$ cat src/rtl/cus43_tilegen.sv
// Two-layer tile pixel serialiser with fine scroll and priority mix
// against an upstream pixel; all outputs registered on CLK_6M.
module cus43_tilegen (
    input  logic        CLK_6M,
    input  logic        RST,
    input  logic        CLK_2H,
    input  logic [2:0]  PRI,
    input  logic [7:0]  CLI,
    input  logic [2:0]  DTI,
    input  logic [11:0] GDI,
    input  logic [7:0]  MDI,
    input  logic [2:0]  CA,
    input  logic        WE,
    input  logic        LATCH,
    input  logic        FLIP,
    input  logic        HA2,
    input  logic        HB2,
    output logic [2:0]  PRO,
    output logic [7:0]  CLO,
    output logic [2:0]  DTO
);

    localparam logic [2:0]  DOT_CLR = 3'b111;
    localparam logic [10:0] PIX_CLR = {DOT_CLR, 8'h00};

    // Index 0 is layer A, index 1 is layer B throughout.
    logic [1:0][1:0]        fx_stg_q, fx_stg_d;
    logic [1:0][1:0]        fx_act_q, fx_act_d;
    logic [1:0][2:0]        pr_stg_q, pr_stg_d;
    logic [1:0][2:0]        pr_act_q, pr_act_d;

    logic [1:0]             load;
    logic [1:0][3:0][2:0]   shf_q, shf_d;
    logic [1:0][7:0]        col_q, col_d;
    logic [1:0][2:0][10:0]  dly_q, dly_d;
    logic [1:0][10:0]       pix_now;
    logic [1:0][10:0]       pix_tap;

    logic [2:0]             pro_q, pro_d;
    logic [7:0]             clo_q, clo_d;
    logic [2:0]             dto_q, dto_d;

    function automatic logic [2:0] px(input logic [11:0] g,
                                      input logic [1:0]  b);
        return {g[{2'b10, b}], g[{2'b01, b}], g[{2'b00, b}]};
    endfunction

    assign load[0] = HA2 & ~CLK_2H;
    assign load[1] = HB2 & CLK_2H;

    // Staged/active register file; LATCH sees the pre-write staged value.
    always_comb begin
        fx_stg_d = fx_stg_q;
        pr_stg_d = pr_stg_q;
        fx_act_d = fx_act_q;
        pr_act_d = pr_act_q;
        if (LATCH) begin
            fx_act_d = fx_stg_q;
            pr_act_d = pr_stg_q;
        end
        if (WE) begin
            case (CA[1:0])
                2'd0:    fx_stg_d[CA[2]] = MDI[1:0];
                2'd1:    pr_stg_d[CA[2]] = MDI[2:0];
                default: ;
            endcase
        end
    end

    always_comb begin
        shf_d = shf_q;
        col_d = col_q;
        for (int l = 0; l < 2; l++) begin
            if (load[l]) begin
                for (int n = 0; n < 4; n++) begin
                    shf_d[l][n] = px(GDI, FLIP ? 2'(n) : ~2'(n));
                end
                col_d[l] = MDI;
            end else begin
                shf_d[l][0] = shf_q[l][1];
                shf_d[l][1] = shf_q[l][2];
                shf_d[l][2] = shf_q[l][3];
                shf_d[l][3] = DOT_CLR;
            end
        end
    end

    always_comb begin
        pix_now = '0;
        pix_tap = '0;
        dly_d   = dly_q;
        for (int l = 0; l < 2; l++) begin
            pix_now[l]  = {shf_q[l][0], col_q[l]};
            dly_d[l][0] = pix_now[l];
            dly_d[l][1] = dly_q[l][0];
            dly_d[l][2] = dly_q[l][1];
            case (fx_act_q[l])
                2'd0:    pix_tap[l] = pix_now[l];
                2'd1:    pix_tap[l] = dly_q[l][0];
                2'd2:    pix_tap[l] = dly_q[l][1];
                default: pix_tap[l] = dly_q[l][2];
            endcase
        end
    end

    // B is tried first so A wins ties with B; >= lets layers win ties
    // with whatever they are compared against.
    always_comb begin
        pro_d = PRI;
        clo_d = CLI;
        dto_d = DTI;
        for (int l = 1; l >= 0; l--) begin
            if (pix_tap[l][10:8] != DOT_CLR && pr_act_q[l] >= pro_d) begin
                pro_d = pr_act_q[l];
                clo_d = pix_tap[l][7:0];
                dto_d = pix_tap[l][10:8];
            end
        end
    end

    always_ff @(posedge CLK_6M) begin
        if (RST) begin
            fx_stg_q <= '0;
            fx_act_q <= '0;
            pr_stg_q <= '0;
            pr_act_q <= '0;
            shf_q    <= {8{DOT_CLR}};
            col_q    <= '0;
            dly_q    <= {6{PIX_CLR}};
            pro_q    <= '0;
            clo_q    <= '0;
            dto_q    <= '0;
        end else begin
            fx_stg_q <= fx_stg_d;
            fx_act_q <= fx_act_d;
            pr_stg_q <= pr_stg_d;
            pr_act_q <= pr_act_d;
            shf_q    <= shf_d;
            col_q    <= col_d;
            dly_q    <= dly_d;
            pro_q    <= pro_d;
            clo_q    <= clo_d;
            dto_q    <= dto_d;
        end
    end

    assign PRO = pro_q;
    assign CLO = clo_q;
    assign DTO = dto_q;

endmodule

$ cat config.mk
export PLATFORM = asap7
export DESIGN_NAME = cus43_tilegen
export DESIGN_NICKNAME = d
export VERILOG_FILES = /design/src/rtl/cus43_tilegen.sv
export SDC_FILE = /design/constraint.sdc
export NUM_CORES = 1
export LEC_CHECK = 0
export BUFFER_PORTS_ARGS = -buffer_cell BUFx3_ASAP7_75t_R
export CORE_UTILIZATION = 40
export CORNER = BC
export CTS_BUF_LIST = BUFx4_ASAP7_75t_R BUFx8_ASAP7_75t_R
export CTS_CLUSTER_DIAMETER = 50
export DETAILED_ROUTE_END_ITERATION = 8
export GPL_ROUTABILITY_DRIVEN = 0
export HOLD_SLACK_MARGIN = 10.0
export SYNTH_ARGS = -nofsm -noshare
export SYNTH_HDL_FRONTEND = slang
export SYNTH_SLANG_ARGS = --single-unit
$ cat constraint.sdc
# times in ps, capacitances in fF
create_clock -name CLK_6M -period 290 [get_ports CLK_6M]
set_input_delay 29 -clock CLK_6M [delete_from_list [all_inputs] [get_ports CLK_6M]]
set_output_delay 29 -clock CLK_6M [all_outputs]
set_load 3 [all_outputs]
; ---- After elaboration in Yosys (flattened, before gate mapping)
; Cells that the tools add are included.
[word_totals]
elab_cells = 109
ff_bits = 140
output_inout_bits = 14
[classes]
bitwise = 5
n_eq_ne = 7
order_cmp = 16
reduce_logical = 10
muxes = 44
[ops]
columns = cell, count
row1 = one-hot mux 11 bit (3 select lines), 2
row2 = binary-select mux 1 bit (select 2 bit), 12
row3 = "< comparator 2 x 5 -> 1 bit, second input constant", 4
row4 = "< comparator 3 x 5 -> 1 bit, second input constant", 4
row5 = "< comparator 4 x 5 -> 1 bit, second input constant", 4
row6 = two-way mux 9 bit, 2
row7 = two-way mux 8 bit, 2
row8 = two-way mux 3 bit, 5
row9 = two-way mux 1 bit, 12
row10 = two-way mux 2 bit, 5
row11 = bitwise mux 6 bit, 1
row12 = "equality test 2 x 1 -> 1 bit, second input constant", 3
row13 = >= comparator 3 bit, 2
row14 = zero test 2 bit, 3
row15 = "!= test 3 bit, second input constant", 2
row16 = bitwise mux 4 bit, 1
row17 = "equality test 2 bit, second input constant", 2
row18 = AND reduction 2 bit, 2
row19 = OR reduction 2 bit, 2
row20 = demux 3 bit (select 1 bit), 1
row21 = logical AND 1 bit, 3
row22 = NOT 1 bit, 3
row23 = bitwise AND 1 bit, 2
row24 = demux 2 bit (select 1 bit), 1
row25 = 2 further kinds, 2

; ---- Longest topological paths before layout
; Gate-level depths: netlist of the first run.
[depth]
depth_word = 8
ltp_mapped = 10
ltp_nobuf = 7

; ---- Worst setup path before layout of the first run
; Ideal clock, no wire load.
[synth_timing]
path_type = reg2reg
startpoint = register fx_act_q[2] (netlist name)
endpoint = register dto_q[1], in the netlist DTO[1]
t_required_ps = 279.9
arrival_time_ps = 248.8
synth_period_minus_slack_ps = 258.8
slack_ps = 31.2
path_buffers = 3
stages_incl_launch_ff = 11
path_cell_list = DFFHQNx1 -> BUFx6f -> AND2x2 -> AO211x2 -> AO222x2 -> BUFx6f -> AO22x2 -> AO221x1 -> AO21x2 -> BUFx6f -> AO33x2
[synth_via]
elab_chain_len = 8
[synth_lines]
columns = item, line
row1 = "start, declared", 28  ; logic [1:0][1:0] fx_act_q, fx_act_d;
row2 = "start signal, assigned", 135  ; fx_act_q <= fx_act_d;
row3 = equality test 2 bit (tied with other cells), 97  ; case (fx_act_q[l])
row4 = one-hot mux 11 bit (3 select lines) *, 97
row5 = != test 3 bit, 113  ; if (pix_tap[l][10:8] != DOT_CLR && pr_act_q[l] >= pro_d) begin
row6 = logical AND 1 bit, 113
row7 = two-way mux 3 bit, 113
row8 = >= comparator 3 bit, 113
row9 = logical AND 1 bit, 113
row10 = two-way mux 3 bit *, 113
row11 = "end signal, assigned", 143  ; dto_q <= dto_d;
row12 = "end, declared", 41  ; logic [2:0] dto_q, dto_d;
; Every way passes the cells marked *; elsewhere a longest branch is shown, timed or not.
; A chain may end at the register's enable or synchronous reset.

; ---- Worst setup path in the final report of the first run
; Ends and elaborated chain as after synthesis.

==> qor.yml, run 1 <==
cts.root.buffer_cell: "BUFx4"
insertion_delay_ps: 59
multi_input_area_sq_um: 42.2
fmax_mhz: 3580
worstPathRequired_ps: 346
placementRows: 55
cts_setup_buffers: 0
max_cap_violations: 0
critPathLaunchType: "register"
cts_tree: "done"
synth_comb_area_leader: "compound AO/OA/AOI/OAI gates"
top_level_ports: 59
track_usage_pct: 7.30
drc: 0
powerDensity_nw_per_um2: 16400
synthesis.area_sq_um: 89.3
fp.dieH_um: 16.9
ys_seq_area_share_pct: 45.7
tns_ps: 0
avgRoutedWirePerCell_um: 1.98
cts_buffer_depth: 2
grt_overflow: 0
synth_warnings: 1
ir_drop_v: 0.00605
die_x_um: 16.9
clock_sinks: 140
critPathKind: "register to register"
numCtsBuffers: 17
drive_gt1_share_pct: 41.0
hold_viol_final: 0
firstDrtPassIters: 3
cts-resized-gates: 0
drtIter0Drc: 178
clock_skew_ps: 4.70
routed_via_density: 6.74
die-area_sq_um: 287
synthesis.instances: 648
synth_cell_types: 33
grt_max_degree: 80
io_buffers: 58
clkSlewWorstSetupHoldPaths_ps: 13
power_leakage_nw: 61.2
worstPathArrival_ps: 335
setup-violations-final: 0
nNetsFinal: 781
final_cell_mix: "140 x DFFHQNx1, 91 x NAND2x1, 67 x OA211x2, 67 x BUFx3, 58 x INVx1"
dp_hpwl_mm: 1.21
synth-compound-area-share_pct: 25.5
cts.hold.buffers_added: 37
final_common_cell: "DFFHQNx1"
diodes: 0
rsz0062_at_grt: "false"
htree_levels: 4
grt_pass1_wl_mm: 2.64
routed_wl_mm: 1.70
fin_worst_hold_slack_ps: 12.3
status: "completed"
first_global_vias: 5385
synth-simple-area-share_pct: 21.6
postRouteAntennaNets: 0
core_area_sq_um: 221
start_util_pct: 40.3
register_area_sq_um: 40.8
vias: 5784
syn-num-nets: 693
final.min_clock_period_ps: 280
relSlewSlack_pct: 49.5
fin_crit_sh_pct: 96.4
ys_ff_latch: 140
syn2layout_area_growth_pct: 15.2
synth_adder_area_share_pct: 0.147
n_fill_cell: 1070
endpoint_kind: "register"
tightest_slew_ps: 162
synth_area_per_cell_sq_um: 0.138
slew_violations: 0
worstHoldPathType: "primary input to register"
worstPathMaxFanout: 13
synth_xor_area_share_pct: 0
==> state kept, by name, summed over array words and instances, names as in the netlist <==
signal,cells
dly_d,50
col_q,16
pr_stg_q,6
fx_act_q,4
DTO,3
dly_q,22
fx_stg_q,4
PRO,3
shf_q,18
pr_act_q,6
CLO,8
==> final cells by class <==
type	instances	share of cell area [%]
well taps	110	3.12
multi-input cells	403	41.1
repair buffers	114	9.25
flip-flops and latches	140	39.7
inverters	60	2.58
clock buffers	18	2.92
clock inverters	13	1.33
==> final timing paths <==
path | end | slack, ps | cells after the start | startpoint
setup / recovery | DTO[1] | 10 | 7 | fx_act_q[2]
hold / removal | CLO[0] | 12 | 4 | CLI[0]
setup reg to reg | DTO[1] | 10 | 7 | fx_act_q[2]
hold reg to reg | dly_q[63] | 31 | 1 | dly_d[63]
==> per-layer routing <==
metal / wire length, um / global-route usage, % / vias up
M1: - / - / 2368
M2: 716 / 17.2 / 3163
M3: 831 / 14.4 / 225
M4: 124 / 2.43 / 28
M5: 22 / 1.61 / 0
M6: 0 / 0 / 0
M7: 0 / 0 / -
==> where the power goes <==
part / total (mW) / switching (mW) / internal (mW) / leakage [nW]
clock: 0.603 / 0.309 / 0.295 / 3.45
sequential: 0.802 / 0.0250 / 0.777 / 21.3
combinational: 0.279 / 0.140 / 0.138 / 36.4
total: 1.68 / 0.474 / 1.21 / 61.2
==> kinds of logic after synthesis <==
family | count (synthesis)
simple gates | 218
compound gates | 184
flops | 140
buf+inv | 105
fa+ha+maj | 1
==> synthesized netlist by cell type <==
| cell | n | area, sq um |
|---|---|---|
| AO222x2 | 1 | 0.175 |
| AND2x4 | 2 | 0.292 |
| OA22x2 | 16 | 2.33 |
| AO211x2 | 6 | 1.40 |
| AND2x2 | 24 | 2.10 |
| BUFx6f | 3 | 0.437 |
| BUFx4f | 1 | 0.117 |
| MAJx2 | 1 | 0.131 |
| NOR3x1 | 1 | 0.160 |
| OA211x2 | 67 | 7.81 |
| AO33x2 | 3 | 0.437 |
| OA222x2 | 1 | 0.175 |
| AO221x1 | 2 | 0.292 |
| NAND2x1 | 91 | 7.96 |
| AOI211x1 | 6 | 1.05 |
| AND3x1 | 1 | 0.0875 |
| OR2x2 | 28 | 2.45 |
| INVx1 | 58 | 2.54 |
| OR3x1 | 12 | 1.05 |
| OR4x1 | 4 | 0.408 |
| DFFHQNx1 | 140 | 40.8 |
| AO22x2 | 1 | 0.146 |
| OA21x2 | 8 | 0.816 |
| AO21x1 | 43 | 3.76 |
| OAI22x1 | 1 | 0.146 |
| OAI21x1 | 16 | 1.87 |
| AOI21x1 | 1 | 0.117 |
| INVx2 | 2 | 0.117 |
| NOR2x1 | 55 | 4.81 |
| AOI221x1 | 10 | 2.04 |
| BUFx2 | 40 | 2.92 |
| AO21x2 | 2 | 0.204 |
| BUFx3 | 1 | 0.0875 |
==> worst max-delay path, stage by stage, from the launching register on <==
cell and delay (ps):
DFFHQNx1 60, INVx2 32, AO211x2 22, AO222x2 42, AND2x2 27, AO221x1 26, AO21x2 30, AO33x2 33
==> metrics by stage <==
stage | utilization [%] | instances | instance area, sq um | setup slack (ps) | power, mW
after global placement | 43.0 | 783 | 95.2 | 14.8 | 1.09
after detailed placement | 43.0 | 783 | 95.2 | 7.86 | 1.09
after global routing | 46.4 | 858 | 103 | 5.24 | 1.73
final | 46.4 | 858 | 103 | 10.3 | 1.68
after floorplan | - | 648 | 89.3 | 31.2 | 1.04
after CTS | 46.2 | 851 | 102 | 12.9 | 1.69
Note: power is estimated with default switching activity, not from simulation.
==> run 2, diff against run 1 <==
- CORE_MARGIN: not set -> 2
- clock period: 290 -> 270 ps (I/O delays scaled with it)
==> run 2 against run 1 <==
  * Register-to-register slack improved by 6 ps
  * Largest power group unchanged
  * Final area increased by 1.6%
  * Sequential power is 7.2% higher
  * Routed wire length grew 4.5%
  * Clock-buffer cell count rose by 1
  * Non-clock buffer count grew 21
  * Largest cell class unchanged
  * Critical path depth rose by 2
  * Highest routed layer unchanged
  * Combinational power increased by 11%
  * Sequential share of layout area shrank 0.63 points
==> qor.yml, run 2 (synthesis results as in run 1) <==
relSlewSlack_pct: 56.9
core_area_sq_um: 217
fin_total_pwr_mw: 1.83
worstPathArrival_ps: 303
hold_viol_final: 0
io_buffers: 58
max_cap_violations: 0
switching_share_pct: 27.6
routed_wl_mm: 1.77
comb_power_share_pct: 16.9
final.min_clock_period_ps: 254
postRouteAntennaNets: 0
final_area_sq_um: 104
sequentialPowerShare_pct: 46.9
slew_violations: 0
worstHoldPathType: "primary input to register"
m4_usage_pct: 2.37
nNetsFinal: 802
die_x_um: 18.9
drtIter0Drc: 112
critPathLaunchType: "register"
placementRows: 54
pre_cts_ws_ps: 17.1
clkSlewWorstSetupHoldPaths_ps: 15
die-area_sq_um: 359
final_common_cell: "DFFHQNx1"
setup-violations-final: 0
power.share.clock_pct: 36.2
routed_via_density: 6.62
power_leakage_nw: 62.4
grt_max_degree: 37
first_global_vias: 5385
reg2reg_depth: 9
endpoint_kind: "register"
rsz0062_at_grt: "false"
start_util_pct: 41.2
r2r_start: "fx_act_q[2]"
switching_power_mw: 0.505
clock_skew_ps: 4.09
drive_gt1_share_pct: 42.7
insertion_delay_ps: 59
cts_buffer_depth: 2
setup_ws_ps: 16.1
crit_start: "fx_act_q[2]"
track_usage_pct: 6.04
endpoint: "CLO[6]"
fp.dieH_um: 18.9
placed_area_sq_um: 95.4
reg2reg_slack_ps: 16
tns_ps: 0
diodes: 0
worstPathMaxFanout: 12
p_int_mw: 1.33
avgRoutedWirePerCell_um: 2.02
reg2reg_to: "CLO[6]"
grt_pass1_wl_mm: 2.80
worstPathRequired_ps: 319
critPathKind: "register to register"
final_core_util_pct: 48.2
cts_setup_buffers: 0
top_level_ports: 59
fin_crit_sh_pct: 94.0
cts.root.buffer_cell: "BUFx4"
drc: 0
clock_sinks: 140
grt_use_m3_pct: 11.7
grt_most_used_layer: "M2"
numCtsBuffers: 17
cts_tree: "done"
status: "completed"
largest_reg_flops: 50
firstDrtPassIters: 4
final_cell_mix: "140 x DFFHQNx1, 91 x NAND2x1, 72 x BUFx3"
vias: 5815
htree_levels: 4
syn2layout_area_growth_pct: 17.0
tightest_slew_ps: 138
powerDensity_nw_per_um2: 17500
m2_usage_pct: 14.1
ir_drop_v: 0.00443
dp_hpwl_mm: 1.30
fmax_mhz: 3940
grt_overflow: 0
run 2: changes by cell type in the layout (fill, tap and decap cells not counted), sizes merged:
| cell | previous run | this run |
|---|---|---|
| BUF | 132 | 154 |
run 2: critical path, stage by stage, from the launching register on:
cell	delay (ps)
DFFHQNx1	41
BUFx3	21
AND2x2	18
AO211x2	17
AO222x2	36
AO22x2	25
AO221x1	25
AO21x2	30
AOI221x1	14
BUFx2	17
run 2: how the worst min path moves through the flow:
| stage | from | endpoint | slack, ps | cells past startpoint |
|---|---|---|---|---|
| floorplan | MDI[0] | col_q[0] | 33 | 1 |
| global placement | dly_d[19] | dly_d[30] | 34 | 1 |
| detailed placement | dly_d[21] | dly_d[32] | 34 | 1 |
| CTS | MDI[6] | col_q[6] | 10 | 4 |
| global route | GDI[8] | shf_q[11] | 10 | 4 |
| finish | GDI[8] | shf_q[23] | 15 | 4 |
run 2: power by group through the flow:
stage          clock, mW  sequential, mW  combinational (mW)
3_3_place_gp           0           0.886               0.286
4_1_cts            0.670           0.861               0.308
3_5_place_dp           0           0.886               0.288
5_1_grt            0.695           0.862               0.324
6_report           0.663           0.860               0.309
2_1_floorplan          0           0.882               0.231
run 2: layer usage:
| metal | up-vias | routed length (um) |
|---|---|---|
| M6 | 0 | 0 |
| M7 | - | 0 |
| M1 | 2411 | - |
| M5 | 0 | 31 |
| M2 | 3104 | 753 |
| M4 | 43 | 141 |
| M3 | 257 | 844 |
run 2: timing repair:
| action | CTS | global route |
|---|---|---|
| resized for setup | 0 | 0 |
| hold buffers | 53 | 8 |
| endpoints found under the hold margin | 80 | 10 |
run 2: metrics by stage:
step	hold slack [ps]	instances
floorplan	32.5	648
global placement	33.8	785
detailed placement	33.8	785
CTS	10.1	870
global route	10.2	878
finish	14.7	878
run 2: cell type report:
type | instances | area (sq um)
repair buffers | 135 | 11.0
inverters | 60 | 2.65
well taps | 108 | 3.15
clock inverters | 13 | 1.31
fillers | 1076 | 112
multi-input cells | 403 | 42.2
flip-flops and latches | 140 | 40.8
clock buffers | 19 | 3.25
==> run 3, diff against run 2 <==
- ABC_AREA: not set -> 1
- CAP_MARGIN: not set -> 25
==> run 3 against run 2 <==
  * Worst hold slack worse by 0.58 ps
  * Clock power increased by 1%
  * Combinational power rose by 14%
  * Non-clock buffer count is 43 higher
  * Flip-flop and latch count unchanged
  * Register-to-register slack worse by 12 ps
  * Sequential power is 0.5% higher
  * Critical path depth up 5
==> qor.yml, run 3 <==
status: "completed"
avgRoutedWirePerCell_um: 1.81
clock_sinks: 140
die_x_um: 19.0
io_buffers: 58
firstDrtPassIters: 2
cpPeakStageDelay_ps: 55
final_cell_mix: "138 x DFFHQNx1, 85 x BUFx2, 83 x NOR2x1"
fp.dieH_um: 19.0
fmax_mhz: 3760
synth_top_area_share_pct: 45.6
postRouteAntennaNets: 0
synthesis.instances: 645
tightest_slew_ps: 97.5
cts_buffer_depth: 2
rsz0062_at_grt: "true"
critPathTopFamily: "simple AND/OR/NAND/NOR gates"
top_level_ports: 59
pre_cts_ws_ps: -0.211
setup_ws_ps: 3.85
ys_dominant_reg_cell: "DFFHQNx1"
n_fill_cell: 1108
m2_usage_pct: 12.5
synth_top_cell_by_area: "DFFHQNx1"
worstPathMaxFanout: 4
grt_overflow: 0
final_area_sq_um: 110
worstPathArrival_ps: 310
fin_total_pwr_mw: 1.89
max_cap_violations: 0
grt_max_degree: 58
register_area_sq_um: 40.9
clkSlewWorstSetupHoldPaths_ps: 14
largest_reg_flops: 50
final_core_util_pct: 50.4
track_usage_pct: 5.70
grt_most_used_layer: "M2"
grt_pass1_wl_mm: 2.69
hold_viol_final: 0
worstHoldPathType: "primary input to register"
start_util_pct: 41.2
drive_gt1_share_pct: 37.0
relSlewSlack_pct: 69.5
cp_cell_sequence: "BUFx3 > NOR2x1 > NAND2x1 > NAND2x1 > NOR2x1 > OAI21x1 > BUFx6f > NOR2x2 > NOR2x1 > AOI21x1 > AOI21x1 > BUFx4f > NAND2x2 > AOI21x1"
routed_wl_mm: 1.68
layout.cells.non_filler: 930
first_global_vias: 5544
placed_area_sq_um: 96.6
dp_hpwl_mm: 1.22
powerDensity_nw_per_um2: 17200
synth.top_cells.by_area: "DFFHQNx1 46%, NOR2x1 8.2%, NAND2x1 7.0%, OAI21x1 4.3%, INVx1 3.9%"
final_common_cell: "DFFHQNx1"
htree_levels: 4
nNetsFinal: 854
ir_drop_v: 0.00520
async_reset_ff_share_pct: 0
setup-violations-final: 0
placedCellCount: 798
insertion_delay_ps: 58
critPathKind: "register to register"
ys_seq_area_share_pct: 45.6
drtIter0Drc: 122
diodes: 0
grt_use_m3_pct: 11.4
critPathLaunchType: "register"
tns_ps: 0
fin_worst_hold_slack_ps: 14.1
worstPathRequired_ps: 314
final.min_clock_period_ps: 266
synth_warnings: 1
cts_tree: "done"
synth_most_common_cell: "DFFHQNx1"
worst-path-buf-inv: 3
endpoint_kind: "register"
placementRows: 54
die-area_sq_um: 360
syn2layout_area_growth_pct: 22.4
m4_usage_pct: 2.02
drc: 0
fin_crit_sh_pct: 98.6
multi_input_area_sq_um: 41.9
vias: 5773
power_leakage_nw: 65.1
numCtsBuffers: 17
synthTopCellsByCount: "140 x DFFHQNx1, 84 x NOR2x1, 80 x INVx1"
cts.root.buffer_cell: "BUFx4"
slew_violations: 0
synth_area_per_cell_sq_um: 0.139
routed_via_density: 6.21
synthesis.area_sq_um: 89.5
clock_skew_ps: 3.57
ys_ff_latch: 140
crit_slowest_cell: "DFFHQNx2"
core_area_sq_um: 217
synth_cell_types: 27
syn-num-nets: 690
-- run 3: cell types whose count changed in the layout (fill, tap and decap cells not counted), sizes merged, moves of 17 or more --
cell,change
BUF,+42
AOI21,+22
OR2,-28
OA211,-47
OAI21,+17
OAI22,+17
INV,+21
NOR2,+37
-- run 3: timing repair --
item                       in CTS  in global routing
setup buffers                   0                 13
gates resized for setup         1                 12
hold endpoints to repair       76                  1
pin swaps                       0                  8
gates cloned                    0                  2
setup endpoints to repair       9                 13
hold buffers                   84                  1
-- run 3: per-layer routing --
metal  wire length [um]  part of all wire, %
M2                  695                   41
M3                  829                   49
M4                  108                  6.4
M5                   49                  2.9
M6                    0                    0
M7                    0                    0
-- run 3: final cells by class --
cell class | instances | area share (%)
well taps | 108 | 2.87
inverters | 82 | 3.34
clock buffers | 18 | 2.81
multi-input cells | 390 | 38.3
flip-flops and latches | 140 | 37.3
clock inverters | 14 | 1.80
repair buffers | 178 | 13.7
-- run 3: power breakdown --
| group | switching, mW | leakage, nW | internal, mW |
|---|---|---|---|
| clock network | 0.340 | 3.71 | 0.331 |
| logic | 0.186 | 39.9 | 0.164 |
| registers | 0.0288 | 21.5 | 0.835 |
| total | 0.556 | 65.1 | 1.33 |
-- run 3: final timing paths --
| path | startpoint | end | slack, ps | cells past startpoint |
|---|---|---|---|---|
| setup / recovery | fx_act_q[3] | PRO[2] | 4 | 14 |
| hold / removal | FLIP | shf_q[22] | 14 | 5 |
| setup reg to reg | fx_act_q[3] | PRO[2] | 4 | 14 |
| hold reg to reg | dly_d[21] | dly_d[32] | 31 | 1 |
-- run 3: cells by family after synthesis --
kind of cell / count (synthesis) / share of synthesized area (%)
AOI/OAI and AO/OA: 171 / 22.4
buffers and inverters: 115 / 7.64
DFF: 140 / 45.6
and+or+nand+nor: 219 / 24.4
-- run 3: worst reg2reg max path, delay by kind of cell (launching register included) --
family,cells,stage delay [ps]
buf+inv,3,65
flops,1,55
simple gates,7,74
compound gates,4,58
